[src/rtl/operand_sequencer.sv]
// operand_sequencer: plays a loaded table of (value, dwell) entries as a timed operand stream.
// Each operand is presented with its |~value and !value flags for side-by-side comparison.
module operand_sequencer #(
    parameter int unsigned WIDTH   = 8,
    parameter int unsigned DEPTH   = 8,
    parameter int unsigned DWELL_W = 8
) (
    input  logic                     clk,
    input  logic                     rst_n,
    input  logic                     wr_en,
    input  logic [$clog2(DEPTH)-1:0] wr_addr,
    input  logic [WIDTH-1:0]         wr_value,
    input  logic [DWELL_W-1:0]       wr_dwell,
    input  logic [$clog2(DEPTH):0]   len,
    input  logic                     start,
    input  logic                     stop,
    input  logic                     loop,
    output logic                     busy,
    output logic [WIDTH-1:0]         value_o,
    output logic                     tilda_o,
    output logic                     not_o,
    output logic                     step_o,
    output logic                     done_o
);

    localparam int unsigned AW = $clog2(DEPTH);
    localparam int unsigned LW = AW + 1;

    typedef enum logic [0:0] {StIdle, StPlay} state_e;

    state_e             r_state_q, r_state_d;
    logic [AW-1:0]      r_idx_q, r_idx_d;
    logic [DWELL_W-1:0] r_cnt_q, r_cnt_d;
    logic [WIDTH-1:0]   r_value_q, r_value_d;
    logic               r_step_q, r_step_d;
    logic [LW-1:0]      r_len_q, r_len_d;
    logic               r_loop_q, r_loop_d;

    logic [WIDTH-1:0]   r_tbl_value [DEPTH];
    logic [DWELL_W-1:0] r_tbl_dwell [DEPTH];

    logic [LW-1:0]      w_len_eff;
    logic               w_last;
    logic               w_load;
    logic [AW-1:0]      w_load_idx;
    logic               w_done;

    // Table storage; a same-cycle load of the written entry sees the old contents.
    always_ff @(posedge clk or negedge rst_n) begin
        if (!rst_n) begin
            for (int i = 0; i < DEPTH; i++) begin
                r_tbl_value[i] <= '0;
                r_tbl_dwell[i] <= '0;
            end
        end else if (wr_en) begin
            r_tbl_value[wr_addr] <= wr_value;
            r_tbl_dwell[wr_addr] <= wr_dwell;
        end
    end

    assign w_len_eff = (len > LW'(DEPTH)) ? LW'(DEPTH) : len;
    assign w_last    = ({1'b0, r_idx_q} == (r_len_q - LW'(1)));

    always_ff @(posedge clk or negedge rst_n) begin
        if (!rst_n) begin
            r_state_q <= StIdle;
            r_idx_q   <= '0;
            r_cnt_q   <= '0;
            r_value_q <= '0;
            r_step_q  <= 1'b0;
            r_len_q   <= '0;
            r_loop_q  <= 1'b0;
        end else begin
            r_state_q <= r_state_d;
            r_idx_q   <= r_idx_d;
            r_cnt_q   <= r_cnt_d;
            r_value_q <= r_value_d;
            r_step_q  <= r_step_d;
            r_len_q   <= r_len_d;
            r_loop_q  <= r_loop_d;
        end
    end

    always_comb begin
        r_state_d  = r_state_q;
        r_idx_d    = r_idx_q;
        r_cnt_d    = r_cnt_q;
        r_value_d  = r_value_q;
        r_step_d   = 1'b0;
        r_len_d    = r_len_q;
        r_loop_d   = r_loop_q;
        w_load     = 1'b0;
        w_load_idx = '0;
        w_done     = 1'b0;

        unique case (r_state_q)
            StIdle: begin
                if (start && (w_len_eff != '0)) begin
                    r_state_d  = StPlay;
                    r_len_d    = w_len_eff;
                    r_loop_d   = loop;
                    w_load     = 1'b1;
                    w_load_idx = '0;
                end
            end
            StPlay: begin
                // stop wins over any advance or completion in the same cycle
                if (stop) begin
                    r_state_d = StIdle;
                end else if (r_cnt_q != '0) begin
                    r_cnt_d = r_cnt_q - DWELL_W'(1);
                end else if (!w_last) begin
                    w_load     = 1'b1;
                    w_load_idx = r_idx_q + AW'(1);
                end else if (r_loop_q) begin
                    w_load     = 1'b1;
                    w_load_idx = '0;
                end else begin
                    r_state_d = StIdle;
                    w_done    = 1'b1;
                end
            end
            default: r_state_d = StIdle;
        endcase

        if (w_load) begin
            r_idx_d   = w_load_idx;
            r_value_d = r_tbl_value[w_load_idx];
            r_cnt_d   = r_tbl_dwell[w_load_idx];
            r_step_d  = 1'b1;
        end
    end

    assign busy    = (r_state_q == StPlay);
    assign value_o = r_value_q;
    assign tilda_o = |(~r_value_q);
    assign not_o   = ~(|r_value_q);
    assign step_o  = r_step_q;
    assign done_o  = w_done;

endmodule

[config.mk]
export PLATFORM = ihp-sg13g2
export DESIGN_NAME = operand_sequencer
export DESIGN_NICKNAME = d
export VERILOG_FILES = /design/src/rtl/operand_sequencer.sv
export SDC_FILE = /design/constraint.sdc
export NUM_CORES = 1
export LEC_CHECK = 0
export BUFFER_PORTS_ARGS = -buffer_cell sg13g2_buf_1
export CAP_MARGIN = 5
export CORE_MARGIN = 20
export CORE_UTILIZATION = 50
export CTS_BUF_LIST = sg13g2_buf_4 sg13g2_buf_8
export DETAILED_ROUTE_END_ITERATION = 12
export GPL_TIMING_DRIVEN = 0
export PLACE_DENSITY = 0.7
export SYNTH_ARGS = -nofsm -noshare
export SYNTH_HDL_FRONTEND = slang
export SYNTH_SLANG_ARGS = --single-unit
[constraint.sdc]
create_clock -name clk -period 2.37 [get_ports clk]
set_clock_uncertainty 0.15 [all_clocks]
set_input_delay 0.711 -clock clk [delete_from_list [all_inputs] [get_ports clk]]
set_output_delay 0.711 -clock clk [all_outputs]
set_load 0.005 [all_outputs]
==> flow_metrics.tcl, run 1 <==
set metrics [dict create \
    status "complete, but fails checks" \
    violations "fanout limit" \
    rsz0062_at_grt "false" \
    antennaDiodeCount 0 \
    hold_viol 0 \
    worstSetupStartpointType "input pin" \
    die_w_um 205 \
    worstSetupEndpointType "output pin" \
    path_clk_slew_ns 0.03 \
    r2r_start "r_idx_q[1]" \
    worstMarginPinSlew_ns 0.439 \
    fin_cells 764 \
    hold_path_class "flip-flop to flip-flop" \
    worstSetupStartpoint "stop" \
    synth_cells 627 \
    cts_max_level 5 \
    cts_hold_buf 0 \
    finalInstanceArea_um2 15400 \
    syn2layout_area_growth_pct 13.3 \
    irDropWorstVdd_mv 4.79 \
    fin_util 0.590 \
    worst_slack_ns 0.114 \
    final_common_cell "mux2_1" \
    route.metal3.wl_mm 13.2 \
    cp_max_fo 7 \
    maxSlewViolCount 0 \
    seq_area_frac_synth 0.554 \
    ant_nets 0 \
    drt-wirelength-per-cell_um 36.3 \
    fin_crit_ns 2.26 \
    p_leak_nw 781 \
    p_per_area_nw_per_um2 521 \
    io_buffers 25 \
    finalCritPeriodShare 0.952 \
    gp_congestion 0.501 \
    synth_area_leader_cell "dfrbpq_1" \
    design.portCount 42 \
    setup_tns_ns 0 \
    initial_core_util 0.521 \
    cts_setup_buffers 0 \
    relSlewSlack 0.825 \
    fin_nets 789 \
    syn-mean-instance-area_um2 21.7 \
    synth_cell_type_count 36 \
    num_vias 5356 \
    r2r_slack_ns 0.17 \
    hold_ws_ns 0.159 \
    synthTopCellsByArea "dfrbpq_1 55%, mux2_1 22%, o21ai_1 3.2%, a221oi_1 2.3%, buf_1 2.0%" \
    highest_layer "Metal5" \
    post-dp-hpwl_mm 20.1 \
    clock_latency_ns 0.30 \
    antenna_found_initial 0 \
    cap_violations 0 \
    crit_type "input pin to output pin" \
    die_y_um 205 \
    drive_above_1_share 0.111 \
    pre_cts_ws_ns -0.330 \
    dpl.cell_count 709 \
    synth_top_area_frac 0.554 \
    grt_max_degree 17 \
    drc_errors 0 \
    reg2reg_to "value_o[2]" \
    synth.cell_area_um2 13600 \
    cp-endpoint "done_o" \
    routed_wl_mm 27.7 \
    first_global_vias 5780 \
    post_drt_via_cell_ratio 7.01 \
    drv_fanout 1 \
    worstPathRequired_ns 1.51 \
    syn_nets 656 \
    drtIter0Drc 319 \
    totalPowerFinal_mw 8.04 \
    gr-usage-all-layers 0.0901 \
    dieArea_um2 42000 \
    synth_warnings 1 \
    max_freq_mhz 443 \
    core_um2 26100 \
    tap-cell-count 0 \
    rows 42 \
    root_buffer "buf_8" \
    clock_sinks 154 \
    firstDrtPassIters 4 \
    placed_cell_area_um2 14200 \
    r2r_cells 15 \
    wl_metal4_um 804 \
    cts_tree "done" \
    grt-ovfl-total 0 \
    setup_viol 0 \
    clock_path_buffers 3 \
    cts_buffers 49 \
    synth-seq-cells 154 \
    mostFrequentLayoutCells "167 x mux2_1, 154 x dfrbpq_1, 111 x buf_1" \
    grt_pass1_wl_mm 42.4 \
    cp.arrival_ns 1.40 \
    wl_metal2_mm 13.7 \
]
-- synthesized netlist by cell type --
library cell	instances
mux2_1	167
dfrbpq_1	154
o21ai_1	48
buf_1	37
nor2_1	25
a221oi_1	22
nor2b_1	18
a21oi_1	16
and2_1	16
nand2_1	14
nand2b_1	14
nor3_1	12
inv_1	11
buf_2	9
or2_1	9
a21o_1	8
nor4_1	7
buf_4	6
nand3_1	4
nor2_2	3
xnor2_1	3
a22oi_1	2
buf_8	2
mux4_1	2
nand3b_1	2
nand4_1	2
nor3_2	2
nor4_2	2
or3_1	2
xor2_1	2
a21oi_2	1
and4_1	1
buf_16	1
nand2_2	1
nor2b_2	1
or4_1	1
-- final cells by class --
type / instances / area, um2
fill: 1298 / 10700
sequential: 154 / 7540
multi-input combinational: 407 / 5470
clock buffer: 49 / 1160
timing repair buffer: 82 / 621
buffer: 55 / 530
inverter: 11 / 59.9
clock inverter: 6 / 32.7
-- cells by family after synthesis --
group / Yosys count / synth area share
flip-flops: 154 / 0.554
buffers and inverters: 66 / 0.0433
XOR/XNOR: 5 / 0.00533
multiplexers: 169 / 0.228
AO/OA/AOI/OAI: 97 / 0.0763
AND/OR/NAND/NOR: 136 / 0.0923
-- where the power goes --
part           internal [mW]  switching [mW]
Combinational          0.601           0.500
Sequential              4.34           0.276
Clock                   1.52           0.798
-- what timing repair did --
item                                    4_1_cts  5_1_grt
gates cloned                                  0        0
endpoints found under the setup margin       11        9
resized for setup                             5        5
pin swaps                                     1        2
hold endpoints to repair                      0        0
-- worst min path at each step --
stage               slack, ns               to  cells past startpoint            start
CTS                      0.16  r_tbl_dwell[31]                      2  r_tbl_dwell[31]
finish                   0.16  r_tbl_dwell[31]                      2  r_tbl_dwell[31]
floorplan                0.13  r_tbl_dwell[31]                      2  r_tbl_dwell[31]
global placement         0.15  r_tbl_dwell[31]                      2  r_tbl_dwell[31]
detailed placement       0.15  r_tbl_dwell[31]                      2  r_tbl_dwell[31]
global route             0.17  r_tbl_value[44]                      1  r_tbl_value[44]
-- sequential cells by signal (all words and copies together), names as in the netlist --
name         flops
r_tbl_dwell     64
r_tbl_value     64
r_cnt_q          8
value_o          8
r_len_q          4
r_idx_q          3
busy             1
r_loop_q         1
step_o           1
-- layer usage --
layer,up-vias,track usage
Metal1,2637,-
Metal2,2596,0.212
Metal3,117,0.154
Metal4,6,0.000421
Metal5,-,0
-- worst max-delay path: stages --
cell     delay (ns)
buf_1          0.06
nor2b_2        0.13
nand3_1        0.14
buf_4          0.11
nor4_1         0.14
buf_1          0.11
Power figures use the tool's default switching activity.
==> inputs of run 2 (changes only) <==
--- a/config.mk
+++ b/config.mk
@@ -7,12 +7,15 @@
 export LEC_CHECK = 0
 export BUFFER_PORTS_ARGS = -buffer_cell sg13g2_buf_1
 export CAP_MARGIN = 5
+export CELL_PAD_IN_SITES_DETAIL_PLACEMENT = 1
+export CELL_PAD_IN_SITES_GLOBAL_PLACEMENT = 2
+export CORE_ASPECT_RATIO = 0.9
 export CORE_MARGIN = 20
-export CORE_UTILIZATION = 50
+export CORE_UTILIZATION = 45
 export CTS_BUF_LIST = sg13g2_buf_4 sg13g2_buf_8
 export DETAILED_ROUTE_END_ITERATION = 12
 export GPL_TIMING_DRIVEN = 0
-export PLACE_DENSITY = 0.7
+export PLACE_DENSITY_LB_ADDON = 0.1
 export SYNTH_ARGS = -nofsm -noshare
 export SYNTH_HDL_FRONTEND = slang
 export SYNTH_SLANG_ARGS = --single-unit
==> constraint.sdc (replaced) <==
create_clock -name clk -period 2.2 [get_ports clk]
set_clock_uncertainty 0.15 [all_clocks]
set_input_delay 0.66 -clock clk [delete_from_list [all_inputs] [get_ports clk]]
set_output_delay 0.66 -clock clk [all_outputs]
set_load 0.005 [all_outputs]
==> run 2 against run 1 <==
Effect of this change:
- sequential cell count stayed put
- core utilization is 4.6 points lower
- sequential share of layout area is 1.2 points lower
- worst hold slack better by 0.0050 ns
- total power is 9.5% higher
- via count is 1.6% higher
- clock power is 8.6% higher
- register-to-register slack worse by 0.08 ns
- combinational power is 17% higher
- the run still ends with fanout limit unresolved
- cell area is 2.5% higher
- critical endpoint unchanged
- critical path depth is 2 higher
- first-iteration DRC count is 26% lower
==> flow_metrics.tcl, run 2 (synthesis gave the netlist of run 1 again) <==
set metrics [dict create \
    status "complete, but fails checks" \
    violations "fanout limit" \
    clockPowerShare 0.286 \
    worstPathRequired_ns 1.39 \
    io_buffers 25 \
    first_global_vias 5976 \
    regArea_um2 7550 \
    drtIter0Drc 235 \
    root_buffer "buf_8" \
    max_freq_mhz 462 \
    irDropWorstVdd_mv 6.01 \
    grt-ovfl-total 0 \
    firstDrtPassIters 4 \
    cts_buffers 49 \
    crit_type "input pin to output pin" \
    maxSlewViolCount 0 \
    drt-wirelength-per-cell_um 39.6 \
    fin_cells 790 \
    die_y_um 205 \
    wl_metal2_mm 15.6 \
    cp_max_fo 2 \
    p_per_area_nw_per_um2 557 \
    hold_ws_ns 0.164 \
    pwr-share-comb 0.147 \
    drv_fanout 1 \
    fin_crit_ns 2.16 \
    route.metal3.wl_mm 15.4 \
    cts_tree "done" \
    syn2layout_area_growth_pct 16.1 \
    routed_wl_mm 31.3 \
    drive_above_1_share 0.122 \
    cts_max_level 5 \
    gp_congestion 0.495 \
    rows 42 \
    multi_input_area_um2 5490 \
    fillers 1714 \
    relSlewSlack 0.828 \
    cap_violations 0 \
    core_um2 29000 \
    finalCritPeriodShare 0.984 \
    antennaDiodeCount 0 \
    final_common_cell "mux2_1" \
    post_drt_via_cell_ratio 6.89 \
    setup_viol 0 \
    die_w_um 223 \
    grt_max_degree 17 \
    totalPowerFinal_mw 8.80 \
    post-dp-hpwl_mm 22.3 \
    dieArea_um2 45800 \
    design.portCount 42 \
    switching_power_mw 1.79 \
    wl_metal4_um 263 \
    path_clk_slew_ns 0.02 \
    mostFrequentLayoutCells "167 x mux2_1, 153 x dfrbpq_1, 129 x buf_1" \
    hold_path_class "flip-flop to flip-flop" \
    p_leak_nw 879 \
    clock_latency_ns 0.31 \
    cts_hold_buf 0 \
    rsz0062_at_grt "true" \
    worstMarginPinSlew_ns 0.432 \
    initial_core_util 0.469 \
    hold_viol 0 \
    p_sw_frac 0.203 \
    gr-usage-all-layers 0.0915 \
    num_vias 5441 \
    fin_nets 815 \
    clock_sinks 154 \
    tap-cell-count 0 \
    seqPwrFrac 0.567 \
    dpl.cell_count 710 \
    ant_nets 0 \
    worstSetupStartpointType "input pin" \
    top_regs "r_tbl_dwell: 64 flops, r_tbl_value: 64 flops" \
    drc_errors 0 \
    cp.arrival_ns 1.35 \
    internal_power_mw 7.02 \
    antenna_found_initial 0 \
    worstSetupEndpointType "output pin" \
    clock_path_buffers 3 \
    grt_pass1_wl_mm 46.4 \
]
==> run 2: cell count changes in the layout (fill, tap and decap cells not counted), sizes merged <==
cell,previous run,this run
buf,186,212
==> run 2: worst paths after layout <==
path,cells after the start,endpoint,from,slack [ns]
worst max-delay path,8,done_o,stop,0.04
worst min-delay path,1,r_tbl_dwell[4],r_tbl_dwell[4],0.16
worst max register to register,17,r_cnt_q[1],r_cnt_q[4],0.09
worst min register to register,1,r_tbl_dwell[4],r_tbl_dwell[4],0.16
max in group asynchronous,4,r_tbl_dwell[41],rst_n,0.61
min in group asynchronous,2,value_o[7],rst_n,0.65
==> run 2: power by group through the flow <==
stage	registers (mW)	clock network (mW)	logic (mW)
after CTS	4.98	2.53	1.23
after global placement	5.02	0	1.13
after global routing	5.04	2.66	1.42
after floorplan	4.90	0	0.861
final	4.99	2.52	1.29
after detailed placement	5.00	0	1.19
==> run 2: timing repair <==
action | 4_1_cts | 5_1_grt
setup endpoints to repair | 19 | 14
resized for setup | 19 | 20
pin swaps | 3 | 8
setup buffers | 12 | 15
==> run 2: cell type report <==
cell class	count	share of cell area
Buffer	54	0.0319
Clock buffer	49	0.0732
Clock inverter	6	0.00207
Inverter	11	0.00379
Multi-Input combinational cell	407	0.348
Sequential cell	154	0.478
Timing Repair Buffer	109	0.0636
==> run 2: stage by stage <==
| stage | instance area, um2 | utilization | setup TNS [ns] | setup WS, ns |
|---|---|---|---|---|
| 2_1_floorplan | 13600 | - | 0 | 0.246 |
| 3_3_place_gp | 13800 | 0.475 | -374.55 | -2.48 |
| 3_5_place_dp | 14200 | 0.489 | -8.27 | -0.544 |
| 4_1_cts | 15600 | 0.536 | 0 | 0.00103 |
| 5_1_grt | 15800 | 0.544 | -0.358 | -0.0694 |
| 6_report | 15800 | 0.544 | 0 | 0.0357 |
==> run 2: metal layers <==
metal / vias to the layer above / share of wire / GRT usage
Metal5: - / 0 / 0
Metal4: 2 / 0.0084 / 0.000291
Metal3: 48 / 0.49 / 0.162
Metal1: 2696 / - / -
Metal2: 2695 / 0.50 / 0.208
==> run 2: worst max-delay path: stages <==
cell and delay (ns):
buf_16 0.06, nor2b_2 0.07, nand3_1 0.12, buf_2 0.12, buf_8 0.08, buf_16 0.07
nor4_2 0.08, buf_2 0.10
==> inputs of run 3 (changes only) <==
--- a/config.mk
+++ b/config.mk
@@ -11,11 +11,10 @@
 export CELL_PAD_IN_SITES_GLOBAL_PLACEMENT = 2
 export CORE_ASPECT_RATIO = 0.9
 export CORE_MARGIN = 20
-export CORE_UTILIZATION = 45
-export CTS_BUF_LIST = sg13g2_buf_4 sg13g2_buf_8
+export CORE_UTILIZATION = 44
 export DETAILED_ROUTE_END_ITERATION = 12
 export GPL_TIMING_DRIVEN = 0
-export PLACE_DENSITY_LB_ADDON = 0.1
+export PLACE_DENSITY = 0.9
 export SYNTH_ARGS = -nofsm -noshare
 export SYNTH_HDL_FRONTEND = slang
 export SYNTH_SLANG_ARGS = --single-unit
==> run 3 against run 2 <==
Effect of this change:
- global-route usage is 0.16 points lower
- total power up 7.0%
- the run still ends with fanout limit unresolved
- critical path type is now flip-flop to flip-flop
- clock power increased by 25%
- sequential share of layout area decreased by 0.35 points
- combinational power is essentially flat
- routed wire length fell by 0.12%
- largest cell class unchanged
- largest power group unchanged
==> flow_metrics.tcl, run 3 (synthesis gave the netlist of run 1 again) <==
set metrics [dict create \
    routed_wl_mm 31.3 \
    finalCritPeriodShare 0.955 \
    setup_tns_ns 0 \
    setup_viol 0 \
    path_clk_slew_ns 0.03 \
    cp_max_fo 8 \
    crit_chain "buf_16, xor2_1, buf_1, nand2b_1, a221oi_1, buf_4, buf_4, nor2_2, buf_8, buf_4, nand2_1, buf_4, buf_4, o21ai_1, o21ai_1" \
    core_um2 30000 \
    initial_core_util 0.453 \
    critical-path-top-delay-family "buffers and inverters" \
    finalInstanceArea_um2 15900 \
    grt_max_degree 17 \
    worstPathRequired_ns 2.29 \
    violations "fanout limit" \
    worstMarginPinSlew_ns 0.404 \
    maxSlewViolCount 0 \
    p_leak_nw 934 \
    fin_util 0.530 \
    post_drt_via_cell_ratio 7.27 \
    drc_errors 0 \
    crit_slowest_cell "dfrbpq_2" \
    relSlewSlack 0.839 \
    hold_ws_ns 0.165 \
    tap-cell-count 0 \
    hold_viol 0 \
    hold_path_class "flip-flop to flip-flop" \
    clock_path_buffers 3 \
    drtIter0Drc 305 \
    fin_cells 778 \
    cp.arrival_ns 2.19 \
    worst_slack_ns 0.100 \
    pre_cts_ws_ns -0.563 \
    clock_latency_ns 0.37 \
    firstDrtPassIters 4 \
    placed_cell_area_um2 14200 \
    first_global_vias 6055 \
    cts_tree "done" \
    clock_sinks 154 \
    critPathMaxStageDelay_ns 0.21 \
    cpMostUsedCell "buf_4" \
    ant_nets 0 \
    p_per_area_nw_per_um2 592 \
    fin_nets 803 \
    crit_type "flip-flop to flip-flop" \
    gr-usage-all-layers 0.0899 \
    totalPowerFinal_mw 9.42 \
    drv_fanout 1 \
    drive_above_1_share 0.120 \
    die_w_um 225 \
    cts_hold_buf 0 \
    r2r_slack_ns 0.1 \
    die_y_um 207 \
    irDropWorstVdd_mv 7.26 \
    top_regs "r_tbl_dwell: 64 flops, r_tbl_value: 64 flops" \
    design.portCount 42 \
    dpl.cell_count 710 \
    rows 43 \
    drt-wirelength-per-cell_um 40.2 \
    worstSetupStartpointType "flip-flop" \
    cap_violations 0 \
    io_buffers 25 \
    cts_buffers 49 \
    post-dp-hpwl_mm 22.1 \
    cts_max_level 5 \
    antennaDiodeCount 0 \
    status "complete, but fails checks" \
    antenna_found_initial 0 \
    dieArea_um2 46600 \
    num_vias 5656 \
    fin_crit_ns 2.10 \
    grt-ovfl-total 0 \
    path_buf_inv 8 \
    gp_congestion 0.485 \
    mostFrequentLayoutCells "167 x mux2_1, 152 x dfrbpq_1, 121 x buf_1" \
    syn2layout_area_growth_pct 17.0 \
    final_common_cell "mux2_1" \
    worstSetupEndpointType "flip-flop" \
    grt_pass1_wl_mm 46.8 \
    max_freq_mhz 476 \
    root_buffer "buf_8" \
    fillers 1799 \
]
run 3: power by group:
| part | switching (mW) | internal (mW) |
|---|---|---|
| Sequential | 0.319 | 4.68 |
| Combinational | 0.605 | 0.670 |
| Clock | 0.983 | 2.16 |
run 3: repair_timing:
item	4_1_cts	5_1_grt
endpoints found under the setup margin	19	10
resized for setup	14	12
pin swaps	4	4
hold endpoints to repair	0	0
setup buffers	3	11
run 3: path summary, 6_finish.rpt:
check	endpoint	from	cells after the start
max in group asynchronous	r_tbl_dwell[25]	rst_n	5
worst min register to register	r_tbl_value[37]	r_tbl_value[37]	1
worst min-delay path	r_tbl_value[37]	r_tbl_value[37]	1
min in group asynchronous	r_tbl_dwell[60]	rst_n	3
worst max-delay path	value_o[1]	r_idx_q[1]	15
worst max register to register	value_o[1]	r_idx_q[1]	15
run 3: area by class of cell:
class                      count  area (um2)  share of cell area
buffer                        54         484              0.0304
clock buffer                  49        1500              0.0945
clock inverter                 6        32.7             0.00205
inverter                      11        59.9             0.00376
multi-input combinational    407        5490               0.345
sequential                   154        7550               0.474
timing repair buffer          97         797              0.0500
run 3: per-layer routing:
metal	part of all wire	track usage	vias up	wire length, um
Metal2	0.52	0.227	2823	16100
Metal5	0.00061	0	-	19
Metal1	-	-	2669	-
Metal3	0.45	0.142	162	13900
Metal4	0.038	0.00105	2	1180
